==> config.mk <==
export PLATFORM = ihp-sg13g2
export DESIGN_NAME = fetch_ctrl
export DESIGN_NICKNAME = d
export VERILOG_FILES = /design/src/rtl/fetch_ctrl.sv
export SDC_FILE = /design/constraint.sdc
export NUM_CORES = 1
export LEC_CHECK = 0
export BUFFER_PORTS_ARGS = -buffer_cell sg13g2_buf_2
export CELL_PAD_IN_SITES_DETAIL_PLACEMENT = 2
export CELL_PAD_IN_SITES_GLOBAL_PLACEMENT = 2
export CORE_ASPECT_RATIO = 0.6
export CORE_MARGIN = 22
export CORE_UTILIZATION = 31
export CTS_CLUSTER_DIAMETER = 30
export CTS_CLUSTER_SIZE = 8
export DETAILED_ROUTE_END_ITERATION = 10
export GPL_ROUTABILITY_DRIVEN = 0
export PLACE_DENSITY = 0.87
export SYNTH_ARGS = -nofsm -noshare
export SYNTH_HDL_FRONTEND = slang
export SYNTH_SLANG_ARGS = --single-unit
export TNS_END_PERCENT = 1
==> constraint.sdc <==
create_clock -name clk -period 1.05 [get_ports clk]
set_input_delay 0.1575 -clock clk [delete_from_list [all_inputs] [get_ports clk]]
set_output_delay 0.1575 -clock clk [all_outputs]
set_load 0.01 [all_outputs]
==> src/rtl/fetch_ctrl.sv <==
// Instruction fetch sequencer: walks the program counter through an external ROM,
// follows jumps/branches, stops on HALT and counts retired instructions.
module fetch_ctrl #(
    parameter logic [15:0] RESET_PC = 16'd0,
    parameter int          CNT_W    = 16
) (
    input  logic             clk,
    input  logic             rst_n,
    input  logic             start,
    input  logic             stall,
    input  logic [3:0]       opcode,
    input  logic [15:0]      jmp_loc,
    input  logic             branch_taken,
    output logic [15:0]      pc,
    output logic             valid,
    output logic             halted,
    output logic [CNT_W-1:0] retired
);

    typedef enum logic [1:0] {
        IDLE = 2'd0,
        RUN  = 2'd1,
        HALT = 2'd2
    } state_t;

    localparam logic [3:0] OP_JMP  = 4'b0010;
    localparam logic [3:0] OP_BNE  = 4'b1010;
    localparam logic [3:0] OP_BEQ  = 4'b1011;
    localparam logic [3:0] OP_BLT  = 4'b1100;
    localparam logic [3:0] OP_HALT = 4'b1110;

    localparam logic [CNT_W-1:0] CNT_MAX  = {CNT_W{1'b1}};
    localparam logic [CNT_W-1:0] CNT_ONE  = {{(CNT_W-1){1'b0}}, 1'b1};
    localparam logic [CNT_W-1:0] CNT_ZERO = {CNT_W{1'b0}};

    state_t           state_r;
    logic [15:0]      pc_r;
    logic             valid_r;
    logic             halted_r;
    logic [CNT_W-1:0] retired_r;
    logic [15:0]      next_pc_s;
    logic [CNT_W-1:0] retired_inc_s;

    // Next-pc selection for a non-stalled RUN cycle (HALT is handled in the FSM).
    always_comb begin
        next_pc_s = pc_r + 16'd1;
        case (opcode)
            OP_JMP: begin
                next_pc_s = jmp_loc;
            end
            OP_BNE, OP_BEQ, OP_BLT: begin
                if (branch_taken) begin
                    next_pc_s = jmp_loc;
                end else begin
                    next_pc_s = pc_r + 16'd1;
                end
            end
            default: begin
                next_pc_s = pc_r + 16'd1;
            end
        endcase
    end

    // Saturating increment of the retired-instruction counter.
    always_comb begin
        if (retired_r == CNT_MAX) begin
            retired_inc_s = retired_r;
        end else begin
            retired_inc_s = retired_r + CNT_ONE;
        end
    end

    // Control FSM; every output is a register updated here.
    always_ff @(posedge clk or negedge rst_n) begin
        if (!rst_n) begin
            state_r   <= IDLE;
            pc_r      <= RESET_PC;
            valid_r   <= 1'b0;
            halted_r  <= 1'b0;
            retired_r <= CNT_ZERO;
        end else begin
            case (state_r)
                IDLE: begin
                    pc_r     <= RESET_PC;
                    halted_r <= 1'b0;
                    if (start) begin
                        state_r   <= RUN;
                        valid_r   <= 1'b1;
                        retired_r <= CNT_ZERO;
                    end else begin
                        valid_r <= 1'b0;
                    end
                end
                RUN: begin
                    // A stalled HALT waits here until the stall drops.
                    if (!stall) begin
                        if (opcode == OP_HALT) begin
                            state_r  <= HALT;
                            valid_r  <= 1'b0;
                            halted_r <= 1'b1;
                        end else begin
                            pc_r      <= next_pc_s;
                            retired_r <= retired_inc_s;
                        end
                    end
                end
                HALT: begin
                    if (start) begin
                        state_r   <= RUN;
                        pc_r      <= RESET_PC;
                        retired_r <= CNT_ZERO;
                        halted_r  <= 1'b0;
                        valid_r   <= 1'b1;
                    end
                end
                default: begin
                    state_r   <= IDLE;
                    pc_r      <= RESET_PC;
                    valid_r   <= 1'b0;
                    halted_r  <= 1'b0;
                    retired_r <= CNT_ZERO;
                end
            endcase
        end
    end

    assign pc      = pc_r;
    assign valid   = valid_r;
    assign halted  = halted_r;
    assign retired = retired_r;

endmodule

==> ihp-sg13g2_excerpts/config.mk <==
# Some lines of ihp-sg13g2/config.mk
# The design's config.mk overrides what is set with ?=.
export DONT_USE_CELLS += \
sg13g2_lgcp_1 \
sg13g2_sighold \
sg13g2_slgcp_1 \
sg13g2_dfrbp_2
export CORE_MARGIN ?= 17.5
export PLACE_DENSITY ?= 0.65
export MIN_ROUTING_LAYER    ?= Metal2
export MAX_ROUTING_LAYER    ?= Metal5
==> ihp-sg13g2_excerpts/tech.lef <==
# Some lines of ihp-sg13g2/lef/sg13g2_tech.lef
LAYER Metal1
  TYPE ROUTING ;
  DIRECTION HORIZONTAL ;
  PITCH 0.42 ;
  WIDTH 0.16 ;
END Metal1
LAYER Metal2
  TYPE ROUTING ;
  DIRECTION VERTICAL ;
  PITCH 0.48 ;
  WIDTH 0.20 ;
END Metal2
LAYER Metal3
  TYPE ROUTING ;
  DIRECTION HORIZONTAL ;
  PITCH 0.42 ;
  WIDTH 0.20 ;
END Metal3
LAYER Metal4
  TYPE ROUTING ;
  DIRECTION VERTICAL ;
  PITCH 0.48 ;
  WIDTH 0.20 ;
END Metal4
LAYER Metal5
  TYPE ROUTING ;
  DIRECTION HORIZONTAL ;
  PITCH 0.42 ;
  WIDTH 0.20 ;
END Metal5
# Some lines of ihp-sg13g2/lef/sg13g2_stdcell.lef
SITE CoreSite
  CLASS CORE ;
  SIZE 0.48 BY 3.78 ;
END CoreSite
==> ihp-sg13g2_excerpts/setRC.tcl <==
# Some lines of ihp-sg13g2/setRC.tcl
# kohm/um and pF/um, for estimates until the routed wires are extracted.
set_layer_rc -layer Metal2 -resistance 2.53519E-03 -capacitance 1.69121E-04
set_layer_rc -layer Metal3 -resistance 1.54329E-03 -capacitance 1.82832E-04
set_layer_rc -layer Metal4 -resistance 6.31424E-04 -capacitance 1.66454E-04
set_layer_rc -layer Metal5 -resistance 6.84051E-04 -capacitance 8.57431E-05
set_wire_rc -signal -resistance 2.07259E-03 -capacitance 1.73072E-04
set_wire_rc -clock -resistance 2.48603E-03 -capacitance 1.44812E-04
==> ihp-sg13g2_excerpts/cells.lib <==
/* An excerpt, not the whole library; the values are those that the flow read. Cells: for some kinds
   of gate, the type with the most total area after synthesis (run 1). Some cells of the worst setup
   path after synthesis (run 1) are included. Some of that path's arcs have their delay table, with
   only the index points near the path's slews and loads. Of an arc's conditions, only those that
   set its delay on the path are kept. Everything else is left out. */
/* ihp-sg13g2/lib/sg13g2_stdcell_typ_1p20V_25C.lib */
library (sg13g2_stdcell_typ_1p20V_25C) {
  delay_model : table_lookup;
  capacitive_load_unit (1,pf);
  leakage_power_unit : "1pW";
  time_unit : "1ns";
  voltage_unit : "1V";
  nom_temperature : 25;
  nom_voltage : 1.2;
  operating_conditions (sg13g2_stdcell_typ_1p20V_25C) {
    process : 1;
    temperature : 25;
    voltage : 1.2;
  }
  lu_table_template (TIMING_DELAY_7x7ds1) {
    variable_1 : input_net_transition;
    variable_2 : total_output_net_capacitance;
  }
  cell (sg13g2_a21o_1) {
    area : 12.7008;
    pin (X) {
      direction : "output";
      function : "((A1*A2)+B1)";
      max_capacitance : 0.3;
      timing () {
        related_pin : "A2";
        timing_sense : positive_unate;
        timing_type : combinational;
        when : "!B1";
        cell_rise (TIMING_DELAY_7x7ds1) {
          index_1 ("0.0186, 0.0966");
          index_2 ("0.001, 0.0234, 0.039");
          values ( \
            "0.0846909, 0.155278, 0.199183", \
            "0.117911, 0.188922, 0.232824" \
          );
        }
      }
    }
    pin (A1) {
      direction : "input";
      capacitance : 0.00271758;
    }
    pin (A2) {
      direction : "input";
      capacitance : 0.00280734;
    }
    pin (B1) {
      direction : "input";
      capacitance : 0.00263163;
    }
  }
  cell (sg13g2_a21oi_1) {
    area : 9.072;
    cell_leakage_power : 114.477;
    pin (Y) {
      direction : "output";
      function : "!((A1*A2)+B1)";
      max_capacitance : 0.3;
    }
    pin (A1) {
      direction : "input";
      capacitance : 0.00301392;
    }
    pin (A2) {
      direction : "input";
      capacitance : 0.00304949;
    }
    pin (B1) {
      direction : "input";
      capacitance : 0.00287829;
    }
  }
  cell (sg13g2_a221oi_1) {
    area : 14.5152;
    pin (Y) {
      direction : "output";
      function : "!((A1*A2)+(B1*B2)+C1)";
      max_capacitance : 0.3;
      timing () {
        related_pin : "B1";
        timing_sense : negative_unate;
        timing_type : combinational;
        when : "(A1 * !A2 * B2 * !C1)";
        cell_fall (TIMING_DELAY_7x7ds1) {
          index_1 ("0.0966, 0.174");
          index_2 ("0.001, 0.0234");
          values ( \
            "0.0772352, 0.182867", \
            "0.0973099, 0.22022" \
          );
        }
      }
    }
    pin (A1) {
      direction : "input";
      capacitance : 0.00296655;
    }
    pin (A2) {
      direction : "input";
      capacitance : 0.00300247;
    }
    pin (B1) {
      direction : "input";
      capacitance : 0.00292453;
    }
    pin (B2) {
      direction : "input";
      capacitance : 0.00302059;
    }
    pin (C1) {
      direction : "input";
      capacitance : 0.0028559;
    }
  }
  cell (sg13g2_buf_2) {
    area : 9.072;
    pin (X) {
      direction : "output";
      function : "A";
      max_capacitance : 0.6;
      timing () {
        related_pin : "A";
        timing_sense : positive_unate;
        timing_type : combinational;
        cell_fall (TIMING_DELAY_7x7ds1) {
          index_1 ("0.0966, 0.174, 0.3294");
          index_2 ("0.001, 0.0468");
          values ( \
            "0.0973287, 0.160149", \
            "0.121182, 0.185907", \
            "0.154834, 0.224317" \
          );
        }
      }
    }
    pin (A) {
      direction : "input";
      capacitance : 0.00261926;
    }
  }
  cell (sg13g2_dfrbpq_1) {
    area : 48.9888;
    cell_leakage_power : 510.516;
    pin (Q) {
      direction : "output";
      function : "IQ";
      max_capacitance : 0.3;
      timing () {
        related_pin : "CLK";
        timing_sense : non_unate;
        timing_type : rising_edge;
        cell_rise (TIMING_DELAY_7x7ds1) {
          index_1 ("0.0186, 0.0966");
          index_2 ("0.0234, 0.039");
          values ( \
            "0.221556, 0.264872", \
            "0.259702, 0.303134" \
          );
        }
      }
    }
    pin (CLK) {
      direction : "input";
      capacitance : 0.00276968;
    }
    pin (D) {
      direction : "input";
      capacitance : 0.00141962;
    }
    pin (RESET_B) {
      direction : "input";
      capacitance : 0.00508666;
    }
    ff (IQ,IQN) {
      clear : "RESET_B'";
      clocked_on : "CLK";
      next_state : "D";
    }
  }
  cell (sg13g2_nand4_1) {
    area : 10.8864;
    cell_leakage_power : 91.5718;
    pin (Y) {
      direction : "output";
      function : "!(A*B*C*D)";
      max_capacitance : 0.3;
      timing () {
        related_pin : "C";
        timing_sense : negative_unate;
        timing_type : combinational;
        cell_fall (TIMING_DELAY_7x7ds1) {
          index_1 ("0.0966, 0.174, 0.3294");
          index_2 ("0.001, 0.0234");
          values ( \
            "0.10484, 0.287102", \
            "0.122763, 0.31317", \
            "0.149237, 0.359991" \
          );
        }
      }
    }
    pin (A) {
      direction : "input";
      capacitance : 0.00287103;
    }
    pin (B) {
      direction : "input";
      capacitance : 0.00301034;
    }
    pin (C) {
      direction : "input";
      capacitance : 0.00302907;
    }
    pin (D) {
      direction : "input";
      capacitance : 0.00299934;
    }
  }
  cell (sg13g2_nor3_2) {
    area : 16.3296;
    pin (Y) {
      direction : "output";
      function : "!(A+B+C)";
      max_capacitance : 0.6;
      timing () {
        related_pin : "A";
        timing_sense : negative_unate;
        timing_type : combinational;
        cell_rise (TIMING_DELAY_7x7ds1) {
          index_1 ("0.174, 0.3294");
          index_2 ("0.001, 0.0468, 0.078");
          values ( \
            "0.109775, 0.323608, 0.461461", \
            "0.128533, 0.362803, 0.502901" \
          );
        }
      }
    }
    pin (A) {
      direction : "input";
      capacitance : 0.00575969;
    }
    pin (B) {
      direction : "input";
      capacitance : 0.0057518;
    }
    pin (C) {
      direction : "input";
      capacitance : 0.00557185;
    }
  }
  cell (sg13g2_nor4_1) {
    area : 10.8864;
    cell_leakage_power : 99.7618;
    pin (Y) {
      direction : "output";
      function : "!(A+B+C+D)";
      max_capacitance : 0.3;
    }
    pin (A) {
      direction : "input";
      capacitance : 0.00298675;
    }
    pin (B) {
      direction : "input";
      capacitance : 0.003003;
    }
    pin (C) {
      direction : "input";
      capacitance : 0.00297233;
    }
    pin (D) {
      direction : "input";
      capacitance : 0.00283259;
    }
  }
  cell (sg13g2_o21ai_1) {
    area : 9.072;
    cell_leakage_power : 126.64;
    pin (Y) {
      direction : "output";
      function : "!((A1+A2)*B1)";
      max_capacitance : 0.3;
      timing () {
        related_pin : "B1";
        timing_sense : negative_unate;
        timing_type : combinational;
        when : "(!A1 * A2)";
        cell_rise (TIMING_DELAY_7x7ds1) {
          index_1 ("0.0186, 0.0966");
          index_2 ("0.001, 0.0234");
          values ( \
            "0.0262113, 0.103863", \
            "0.049992, 0.147256" \
          );
        }
      }
    }
    pin (A1) {
      direction : "input";
      capacitance : 0.00337155;
    }
    pin (A2) {
      direction : "input";
      capacitance : 0.0033406;
    }
    pin (B1) {
      direction : "input";
      capacitance : 0.00320963;
    }
  }
}
# Word-level counts from Yosys, hierarchy flattened
# Index checks and enable logic that the tools add are counted.
# Widths: inputs -> output; s select.
[totals]
regBits = 36
input_bits = 25
output_inout_bits = 34
elab_cells = 51
[classes]
add_sub_neg = 2
eq_ne = 14
n_reduce_logical = 7
muxes = 23
[ops]
columns = ["op", "count"]
rows = [
  ["$mux 16", 7],
  ["$pmux 16 s2", 3],
  ["$add 16x1->16 const B", 2],
  ["$eq 16x16->1 const B", 1],
  ["$eq 4x4->1 const B", 4],
  ["$ne 2x2->1 const B", 5],
  ["$reduce_and 3->1", 3],
  ["$mux 1", 7],
  ["$mux 2", 3],
  ["$eq 4x2->1 const B", 1],
  ["$pmux 2 s2", 1],
  ["$reduce_and 4->1", 1],
  ["$pmux 1 s3", 1],
  ["$reduce_or 3->1", 1],
  ["$eq 2x1->1 const B", 1],
  ["$eq 2x2->1 const B", 1],
  ["$logic_not 2->1", 1],
  ["$ne 2x1->1 const B", 1],
  ["$pmux 1 s2", 1],
  ["$reduce_or 2->1", 1],
]

# Longest topological paths before layout
# Gate-level depths: netlist (run 1).
[depth]
depth_word = 6
depth_mapped = 7
depth_no_buf = 5

# Worst setup path after synthesis (run 1)
# Ideal clock, no wire load.
[synth_path]
path_kind = "reg-to-reg"
start = "register retired_r[2] (netlist: retired[2])"
end = "register retired_r[9] (netlist: retired[9])"
required_ns = 0.933
setup_ns = 0.117
arrival_time_ns = 1.022
path_stages_with_launch = 7
setup_slack_ns = -0.089
n_path_buf = 1
period_less_slack_ns = 1.139
path_cell_list = "dfrbpq_1 > nand4_1 > nor3_2 > a221oi_1 > buf_2 > o21ai_1 > a21o_1"
[synth_via]
elab_chain_cells = 5
word_cells_on_any_way = 8
cone_classes = "add/sub (1); eq/ne (2); mux (4); reduce/logical (1)"
[synth_rtl]
columns = ["item", "line", "source"]
rows = [
  ["start: declaration", "40", "logic [CNT_W-1:0] retired_r;"],
  ["start signal: assignment", "103", "retired_r <= retired_inc_s;"],
  ["$add 16x1->16", "69", "retired_inc_s = retired_r + CNT_ONE;"],
  ["$mux 16", "66", "if (retired_r == CNT_MAX) begin"],
  ["$mux 16", "97", "if (opcode == OP_HALT) begin"],
  ["$mux 16", "96", "if (!stall) begin"],
  ["$pmux 16 s2", "82", "case (state_r)"],
]
# Several ways; a longest one is shown, not always the timed one. The select of a mux whose other input is x is not followed.
# A chain may end at the register's enable or synchronous reset.

# Final worst setup path (run 1)
[layout_path]
start = "register retired_r[0] (netlist: retired[0])"
end = "register retired_r[8] (netlist: retired[8])"
# The elaborated chain is that of the path after synthesis.

# Cells and area after synthesis (run 1), for the excerpt's cell types
[synth_cell_usage]
columns = ["cell_type", "count", "area_um2"]
rows = [
  ["dfrbpq_1", 36, 1763.6],
  ["o21ai_1", 30, 272.2],
  ["a21oi_1", 26, 235.9],
  ["nand4_1", 16, 174.2],
  ["nor4_1", 14, 152.4],
  ["a21o_1", 7, 88.9],
  ["a221oi_1", 4, 58.1],
  ["buf_2", 3, 27.2],
  ["nor3_2", 1, 16.3],
  ["types not in the excerpt (21)", 147, 1333.2],
  ["total", 284, 4121.9],
]

# Worst setup path after synthesis (run 1), arc by arc
# Ideal clock, no wire load.
[synth_path_start]
path_kind = "reg-to-reg"
launch_clk_at_ns = 0.0000
[synth_arcs]
columns = ["cell_type", "pins", "edge_in_out", "input_slew_ns", "load_cap_pF", "cell_delay_ns", "out_arrival_ns"]
rows = [
  ["dfrbpq_1", "CLK to Q", "rise to rise", 0.0000, 0.0237, 0.2133, 0.2133],
  ["nand4_1", "C to Y", "rise to fall", 0.1043, 0.0147, 0.2186, 0.4319],
  ["nor3_2", "A to Y", "fall to rise", 0.1997, 0.0081, 0.1465, 0.5784],
  ["a221oi_1", "B1 to Y", "rise to fall", 0.1001, 0.0142, 0.1407, 0.7191],
  ["buf_2", "A to X", "fall to fall", 0.1312, 0.0296, 0.1478, 0.8669],
  ["o21ai_1", "B1 to Y", "fall to rise", 0.0597, 0.0028, 0.0460, 0.9130],
  ["a21o_1", "A2 to X", "rise to rise", 0.0716, 0.0014, 0.1086, 1.0215],
]
[synth_path_end]
arrival_time_ns = 1.0215
required_ns = 0.9329
setup_slack_ns = -0.0886

==> impl_metrics.toml, run 1 <==
[clocking]
clkTransAtPathRegs_ns = 0.03
numCtsBuffers = 9
cts-root-buf = "buf_8"
cts.path.max_buffers = 2
postCtsHoldBufs = 0
cts_sinks = 36
clock_latency_ns = 0.18
cts_max_level = 3
cts_tree = "built"

[worst_setup_path]
cp_max_fo = 8
regToRegStartpoint = "retired[0]"
reg2regPathDepth = 8
worst_setup_path_end_kind = "flop"
cp_data_arrival_time_ns = 1.33
cp.depth = 8
cpLargestDelayFamily = "buffers and inverters"
r2r_slack_ns = -0.24
cp.buffers_inverters = 4
crit_required_ns = 1.08
slowest_stage = "dfrbpq_2"
cp-start-kind = "flop"
worstPathCellList = "nand4_1, buf_4, nor3_2, a221oi_1, buf_2, buf_8, buf_1, a22oi_1"
crit_type = "flop to flop"
startpoint = "retired[0]"
critPathMaxStageDelay_ns = 0.18
cp-endpoint = "retired[8]"
timing.rr.end = "retired[8]"

[route]
post-route-drc-count = 0
drtIter0Drc = 280
dr.pass1.iters = 4
wl_metal2_um = 9750
drtAntennaViolNets = 0
postRouteWirelength_um = 18600
wl_metal4_um = 1120
vias = 3279
via_per_inst = 7.14
wl_metal3_um = 7770
wl_per_cell_um = 40.6

[cells_and_area]
antennaDiodeCount = 0
layout_commonest_cell = "buf_1"
syn_to_final_growth_pct = 46.3
drive_above_1_share = 0.320
final_cell_mix = "buf_1 (84), buf_2 (75), o21ai_1 (30)"
layoutNonFillerInstCount = 459
nets = 479

[power_and_ir_drop]
ir_worst_vdd_v = 0.00956
p_per_area_nw_per_um2 = 901
p_leak_nw = 455

[floorplanning]
nWellTaps = 0
coreArea_um2 = 12900
die_y_um = 133
die_area_um2 = 25700
num_rows = 23
io_pins = 59
start_util = 0.320
chipWidth_um = 193

[min_path]
hold_start = "jmp_loc[2]"
min_path_type = "input pin to flop"

[timing]
drv_fanout = 0
finalHoldViolCount = 0
min_period_ns = 1.29
max_clock_freq_ghz = 0.774
rsz0062_at_grt = "true"
worst_pin_slew_ns = 0.281
fin_ws_ns = -0.242
maxSlewViolCount = 0
finClkSkew_ns = 0.00420
setup_viol = 28
max_slew_margin = 0.888
period_share = 1.23

[yosys]
synth_fp_nets = 309
synth.distinct_cells = 30
ys_seq_elements = 36
syn_avg_cell_area_um2 = 14.5
seq_area_frac_synth = 0.428
ys_warn_count = 1
synth_cells = 284
syn_area_um2 = 4120

[global_route]
grt_max_degree = 9
track_usage = 0.0865
first_global_vias = 3201
antenna_found_initial = 0
overflow = 0
grt_pass1_wl_um = 24900

[placement]
placed_cells = 441
dp.final_hpwl_um = 12200
io_buffers = 58
place_ws_ns = -0.193

[status]
status = "finished, violations left"
violations = "negative setup slack"

[run]
cap_violations = 0
==> through the flow <==
step	util	total power (W)	hold WS [ns]	setup TNS, ns	instance area [um^2]
2_1_floorplan	-	0.00307	0.255	-0.148	4140
3_3_place_gp	0.430	0.00385	0.308	-1.69	5540
3_5_place_dp	0.430	0.00401	0.327	-4.15	5540
4_1_cts	0.453	0.00521	0.185	-3.44	5840
5_1_grt	0.468	0.00565	0.198	-5.41	6030
6_report	0.468	0.00544	0.200	-3.39	6030
==> sequential cells by signal, indices dropped and copies added (netlist names) <==
signal and flops:
state_r 2, valid 1, halted 1, pc 16
retired 16
==> cells in the mapped netlist <==
library cell	count	share of area
a21o_1	7	0.022
a21oi_1	26	0.057
a221oi_1	4	0.014
a22oi_1	10	0.026
and2_1	12	0.026
and2_2	1	0.0026
and3_1	6	0.018
and4_1	4	0.014
buf_1	10	0.018
buf_2	3	0.0066
dfrbpq_1	36	0.43
inv_1	18	0.024
mux2_1	2	0.0088
nand2_1	22	0.039
nand2b_1	5	0.011
nand3_1	17	0.037
nand3b_1	2	0.0062
nand4_1	16	0.042
nor2_1	10	0.018
nor2_2	1	0.0026
nor2b_1	8	0.018
nor2b_2	1	0.0031
nor3_1	8	0.018
nor3_2	1	0.0040
nor4_1	14	0.037
nor4_2	1	0.0053
o21ai_1	30	0.066
or2_1	2	0.0044
or3_1	2	0.0062
or4_1	5	0.018
==> final cells by class <==
class,count,area [um^2]
clock buffers,12,234
clock inverters,4,21.8
fillers,877,6860
inverters,18,98.0
multi-input cells,217,2300
flip-flops and latches,36,1800
repair buffers,172,1580
==> kinds of logic after synthesis <==
family	Yosys count	share of synthesized area
flip-flops	36	0.428
AO/OA/AOI/OAI	77	0.185
multiplexers	2	0.00880
buffers and inverters	31	0.0480
AND/OR/NAND/NOR	138	0.330
==> worst min path at each step <==
stage,to,slack [ns],cells after the start
6_report,pc[2],0.20,3
5_1_grt,pc[8],0.20,3
4_1_cts,pc[4],0.19,3
3_5_place_dp,halted,0.33,2
3_3_place_gp,valid,0.31,2
2_1_floorplan,halted,0.25,0
==> routing by layer <==
metal	GRT usage	vias up	part of all wire
Metal3	0.127	145	0.42
Metal2	0.231	1698	0.52
Metal1	-	1436	-
Metal5	0	-	0
Metal4	0.000706	0	0.060
==> worst reg2reg max path, delay by kind of cell, from the launching register on <==
family / cells / stage delay, ns
AO/OA/AOI/OAI: 2 / 0.24
buffers and inverters: 4 / 0.46
flip-flops: 1 / 0.18
AND/OR/NAND/NOR: 2 / 0.28
==> power breakdown <==
| part | internal, W | switching (W) |
|---|---|---|
| combinational | 0.000754 | 0.00110 |
| sequential | 0.00226 | 0.000178 |
| clock | 0.000673 | 0.000466 |
==> timing repair <==
item	in CTS	in global routing
gates resized for setup	12	34
setup buffers	0	2
endpoints found under the setup margin	32	32
pin swaps	11	17
(Power assumes the default switching activity.)
==> run 2, diff against run 1 <==
- PLACE_DENSITY: 0.87 -> 0.79
==> run 2 against run 1 <==
The run still ends with negative setup slack unresolved. Critical path type unchanged. Hold slack got worse by 0.019 ns. Sequential power barely moved. Non-clock buffer count fell by 6. Fmax rose by 8.9%. Cell count decreased by 1.3%. Via count decreased by 14%. Combinational power down 8%. Power decreased by 3.8%. Worst setup slack better by 0.11 ns. Wire length fell by 21%. Clock power about the same.
==> impl_metrics.toml, run 2 (synthesized netlist as in run 1, its figures left out) <==
[cells_and_area]
drive_above_1_share = 0.294
antennaDiodeCount = 0
nets = 473
final_cell_mix = "buf_1 (82), buf_2 (70), o21ai_1 (30)"
layout_commonest_cell = "buf_1"
n_fill_cell = 883
layoutNonFillerInstCount = 453
regArea_um2 = 1790
final_util = 0.459
multi_input_area_um2 = 2260
syn_to_final_growth_pct = 43.7

[timing]
worst_pin_slew_ns = 0.266
max_slew_margin = 0.894
finClkSkew_ns = 0.00476
fin_ws_ns = -0.137
whs_ns = 0.181
finalHoldViolCount = 0
maxSlewViolCount = 0
max_clock_freq_ghz = 0.842
min_period_ns = 1.19
rsz0062_at_grt = "true"
drv_fanout = 0
period_share = 1.13
setup_viol = 24

[worst_setup_path]
cp.buffers_inverters = 2
startpoint = "retired[3]"
cp-start-kind = "flop"
crit_path_frequent_cell = "buf_4"
worst_setup_path_end_kind = "flop"
cp_data_arrival_time_ns = 1.24
regToRegStartpoint = "retired[3]"
crit_required_ns = 1.11
worstPathCellList = "nand4_1, buf_4, nor3_2, a221oi_1, buf_4, o21ai_1, a21o_1"
cpLargestDelayFamily = "compound AO/OA/AOI/OAI gates"
slowest_stage = "dfrbpq_2"
crit_type = "flop to flop"
cp_max_fo = 8
critPathMaxStageDelay_ns = 0.19

[route]
wl_metal2_um = 7960
via_per_inst = 6.26
postRouteWirelength_um = 14700
dr.pass1.iters = 4
post-route-drc-count = 0
wl_metal4_um = 215
drtIter0Drc = 124
wl_metal3_um = 6500
drtAntennaViolNets = 0
wl_per_cell_um = 32.4
vias = 2836

[power_and_ir_drop]
seq_power_share = 0.460
p_per_area_nw_per_um2 = 883
p_int_w = 0.00368
switching_share = 0.297
ir_worst_vdd_v = 0.00956
p_leak_nw = 458
total_power_w = 0.00523
p_switching_w = 0.00155
clockPowerShare = 0.212
p_comb_frac = 0.327

[clocking]
clock_latency_ns = 0.18
numCtsBuffers = 9
cts-root-buf = "buf_8"
cts_sinks = 36
cts_tree = "built"
clkTransAtPathRegs_ns = 0.03
cts_max_level = 3
cts.path.max_buffers = 2

[floorplanning]
start_util = 0.320
die_y_um = 133
die_area_um2 = 25700
coreArea_um2 = 12900
io_pins = 59
nWellTaps = 0
chipWidth_um = 193
num_rows = 23

[global_route]
grt_max_degree = 9
overflow = 0
grt_pass1_wl_um = 21900
antenna_found_initial = 0
track_usage = 0.0753
first_global_vias = 3112

[min_path]
min_path_type = "input pin to flop"
hold_start = "start"

[run]
cap_violations = 0

[placement]
placed_cells = 432
place_ws_ns = -0.181
dp.final_hpwl_um = 11200
io_buffers = 58

[status]
violations = "negative setup slack"
status = "finished, violations left"
run 2: changes by cell type in the layout (fill, tap and decap cells not counted), sizes merged:
cell	previous run	this run
buf	184	178
run 2: cell type report:
class / count / area share
Multi-Input combinational cell: 217 / 0.381
Sequential cell: 36 / 0.303
Clock buffer: 12 / 0.0395
Clock inverter: 4 / 0.00368
Timing Repair Buffer: 166 / 0.256
Inverter: 18 / 0.0165
run 2: power by group through the flow:
stage / clock (W) / combinational, W / sequential, W
2_1_floorplan: 0 / 0.000580 / 0.00249
3_3_place_gp: 0 / 0.00149 / 0.00238
3_5_place_dp: 0 / 0.00157 / 0.00240
4_1_cts: 0.00112 / 0.00165 / 0.00239
5_1_grt: 0.00119 / 0.00187 / 0.00243
6_report: 0.00111 / 0.00171 / 0.00241
run 2: path summary, 6_finish.rpt:
path / endpoint / depth (start not counted) / slack, ns
worst max-delay path: retired[4] / 7 / -0.14
worst min-delay path: state_r[0] / 3 / 0.18
worst max register to register: retired[4] / 7 / -0.14
worst min register to register: halted / 2 / 0.32
max in group asynchronous: retired[8] / 2 / 0.47
min in group asynchronous: pc[9] / 1 / 0.25
run 2: per-stage QoR:
step,cell area (um^2),setup TNS (ns)
detailed placement,5470,-3.67
finish,5920,-1.96
global route,5920,-4.17
floorplan,4140,-0.148
global placement,5470,-2.24
CTS,5820,-1.97
run 2: per-layer routing:
metal / share of wire / global-route usage
Metal3: 0.44 / 0.125
Metal4: 0.015 / 0
Metal5: 0 / 0
Metal2: 0.54 / 0.183
run 2: timing repair:
item                       in CTS  in global routing
setup buffers                   3                  2
setup endpoints to repair      32                 32
hold buffers                    0                  0
pin swaps                      11                 14
resized for setup              15                 19
run 2: worst reg2reg max path, stage delays in order, from the launching register on:
cell	delay, ns
dfrbpq_2	0.19
nand4_1	0.13
buf_4	0.12
nor3_2	0.14
a221oi_1	0.17
buf_4	0.14
o21ai_1	0.05
a21o_1	0.12
==> run 3, diff against run 2 <==
- CORE_UTILIZATION: 31 -> 34
- PLACE_DENSITY: 0.79 -> 0.82
- clock period: 1.05 -> 1.11 ns (I/O delays scaled with it)
==> run 3 against run 2 <==
The run still ends with negative setup slack unresolved. Die area down 6.4%. Cell count is 1.3% lower. Via count up 1.2%. Power decreased by 5.1%. Count of clock-buffer cells in the layout unchanged. Largest cell class unchanged. Largest power group unchanged.
==> impl_metrics.toml, run 3 (synthesized netlist as in run 1, its figures left out) <==
[floorplanning]
die_y_um = 129
chipWidth_um = 186
num_rows = 22
io_pins = 59
die_area_um2 = 24100
start_util = 0.350
coreArea_um2 = 11800
nWellTaps = 0

[clocking]
clock_latency_ns = 0.17
cts-root-buf = "buf_8"
numCtsBuffers = 9
cts_tree = "built"
clkTransAtPathRegs_ns = 0.03
cts_max_level = 3
cts.path.max_buffers = 2
cts_setup_buffers = 0
cts_sinks = 36
postCtsHoldBufs = 0

[cells_and_area]
syn_to_final_growth_pct = 42.7
final_util = 0.500
n_fill_cell = 802
layout_commonest_cell = "buf_2"
drive_above_1_share = 0.275
antennaDiodeCount = 0
final_cell_mix = "buf_2 (76), buf_1 (69), dfrbpq_1 (32)"
layoutNonFillerInstCount = 447
multi_input_area_um2 = 2230
nets = 467
regArea_um2 = 1770

[route]
vias = 2870
via_per_inst = 6.42
postRouteWirelength_um = 14900
post-route-drc-count = 0
drtAntennaViolNets = 0
wl_metal3_um = 6820
wl_per_cell_um = 33.4
drtIter0Drc = 129
dr.pass1.iters = 4
wl_metal4_um = 505
wl_metal2_um = 7610

[global_route]
grt_pass1_wl_um = 23100
first_global_vias = 3234
overflow = 0
track_usage = 0.0868
antenna_found_initial = 0
grt_max_degree = 9

[worst_setup_path]
cp_max_fo = 3
regToRegStartpoint = "pc[9]"
startpoint = "pc[9]"
worst_setup_path_end_kind = "flop"
crit_type = "flop to flop"
cp-start-kind = "flop"
cp_data_arrival_time_ns = 1.28
reg2regPathDepth = 6
crit_required_ns = 1.15

[timing]
setup_viol = 25
period_share = 1.12
worst_pin_slew_ns = 0.264
drv_fanout = 0
setup_tns_ns = -1.70
finalHoldViolCount = 0
max_slew_margin = 0.895
min_period_ns = 1.25
whs_ns = 0.203
rsz0062_at_grt = "true"
maxSlewViolCount = 0
finClkSkew_ns = 0.00304
fin_ws_ns = -0.137
max_clock_freq_ghz = 0.802

[placement]
dp.final_hpwl_um = 11200
io_buffers = 58
placed_cells = 431

[min_path]
hold_depth = 3
hold_start = "start"
min_path_type = "input pin to flop"

[run]
cap_violations = 0

[power_and_ir_drop]
total_power_w = 0.00496
ir_worst_vdd_v = 0.0159
p_per_area_nw_per_um2 = 844
p_leak_nw = 392

[status]
status = "finished, violations left"
violations = "negative setup slack"
run 3: changes by cell type in the layout (fill, tap and decap cells not counted), moves of 3 or more:
cell / before / now
buf_1: 82 / 69
dfrbpq_1: 20 / 32
dfrbpq_2: 16 / 4
buf_2: 70 / 76
buf_8: 16 / 20
buf_4: 10 / 7
run 3: path summary, 6_finish.rpt:
check	slack (ns)	end
min in group asynchronous	0.25	pc[11]
max in group asynchronous	0.53	retired[1]
hold reg to reg	0.31	halted
setup reg to reg	-0.14	pc[13]
setup / recovery	-0.14	pc[13]
hold / removal	0.20	state_r[0]
run 3: stage by stage:
step,instance area (um^2),setup WS (ns)
2_1_floorplan,4130,0.00187
3_3_place_gp,5510,-0.0416
3_5_place_dp,5510,-0.0943
4_1_cts,5830,-0.120
5_1_grt,5880,-0.195
6_report,5880,-0.137
run 3: timing repair:
item,4_1_cts,5_1_grt
pin swaps,8,4
gates cloned,0,0
gates resized for setup,11,10
setup endpoints to repair,30,32
endpoints found under the hold margin,0,0
run 3: layer usage:
metal / global-route usage / up-vias / share of wire
Metal4: 0 / 0 / 0.034
Metal1: - / 1404 / -
Metal2: 0.214 / 1392 / 0.51
Metal5: 0 / - / 0
Metal3: 0.142 / 74 / 0.46
run 3: cell type report:
type,instances,share of cell area
inverters,18,0.0167
clock buffers,12,0.0398
flip-flops and latches,36,0.301
repair buffers,160,0.260
clock inverters,4,0.00370
multi-input cells,217,0.379
run 3: critical path, stage by stage, from the launching register on:
cell      delay (ns)
dfrbpq_1        0.22
nand4_1         0.20
nor4_1          0.24
buf_2           0.15
nand4_1         0.12
a21o_1          0.14
o21ai_1         0.05
run 3: where the power goes:
part | switching [W] | internal (W) | total [W]
clock | 0.000407 | 0.000636 | 0.00104
combinational | 0.000938 | 0.000739 | 0.00168
sequential | 0.000127 | 0.00212 | 0.00224
total | 0.00147 | 0.00349 | 0.00496
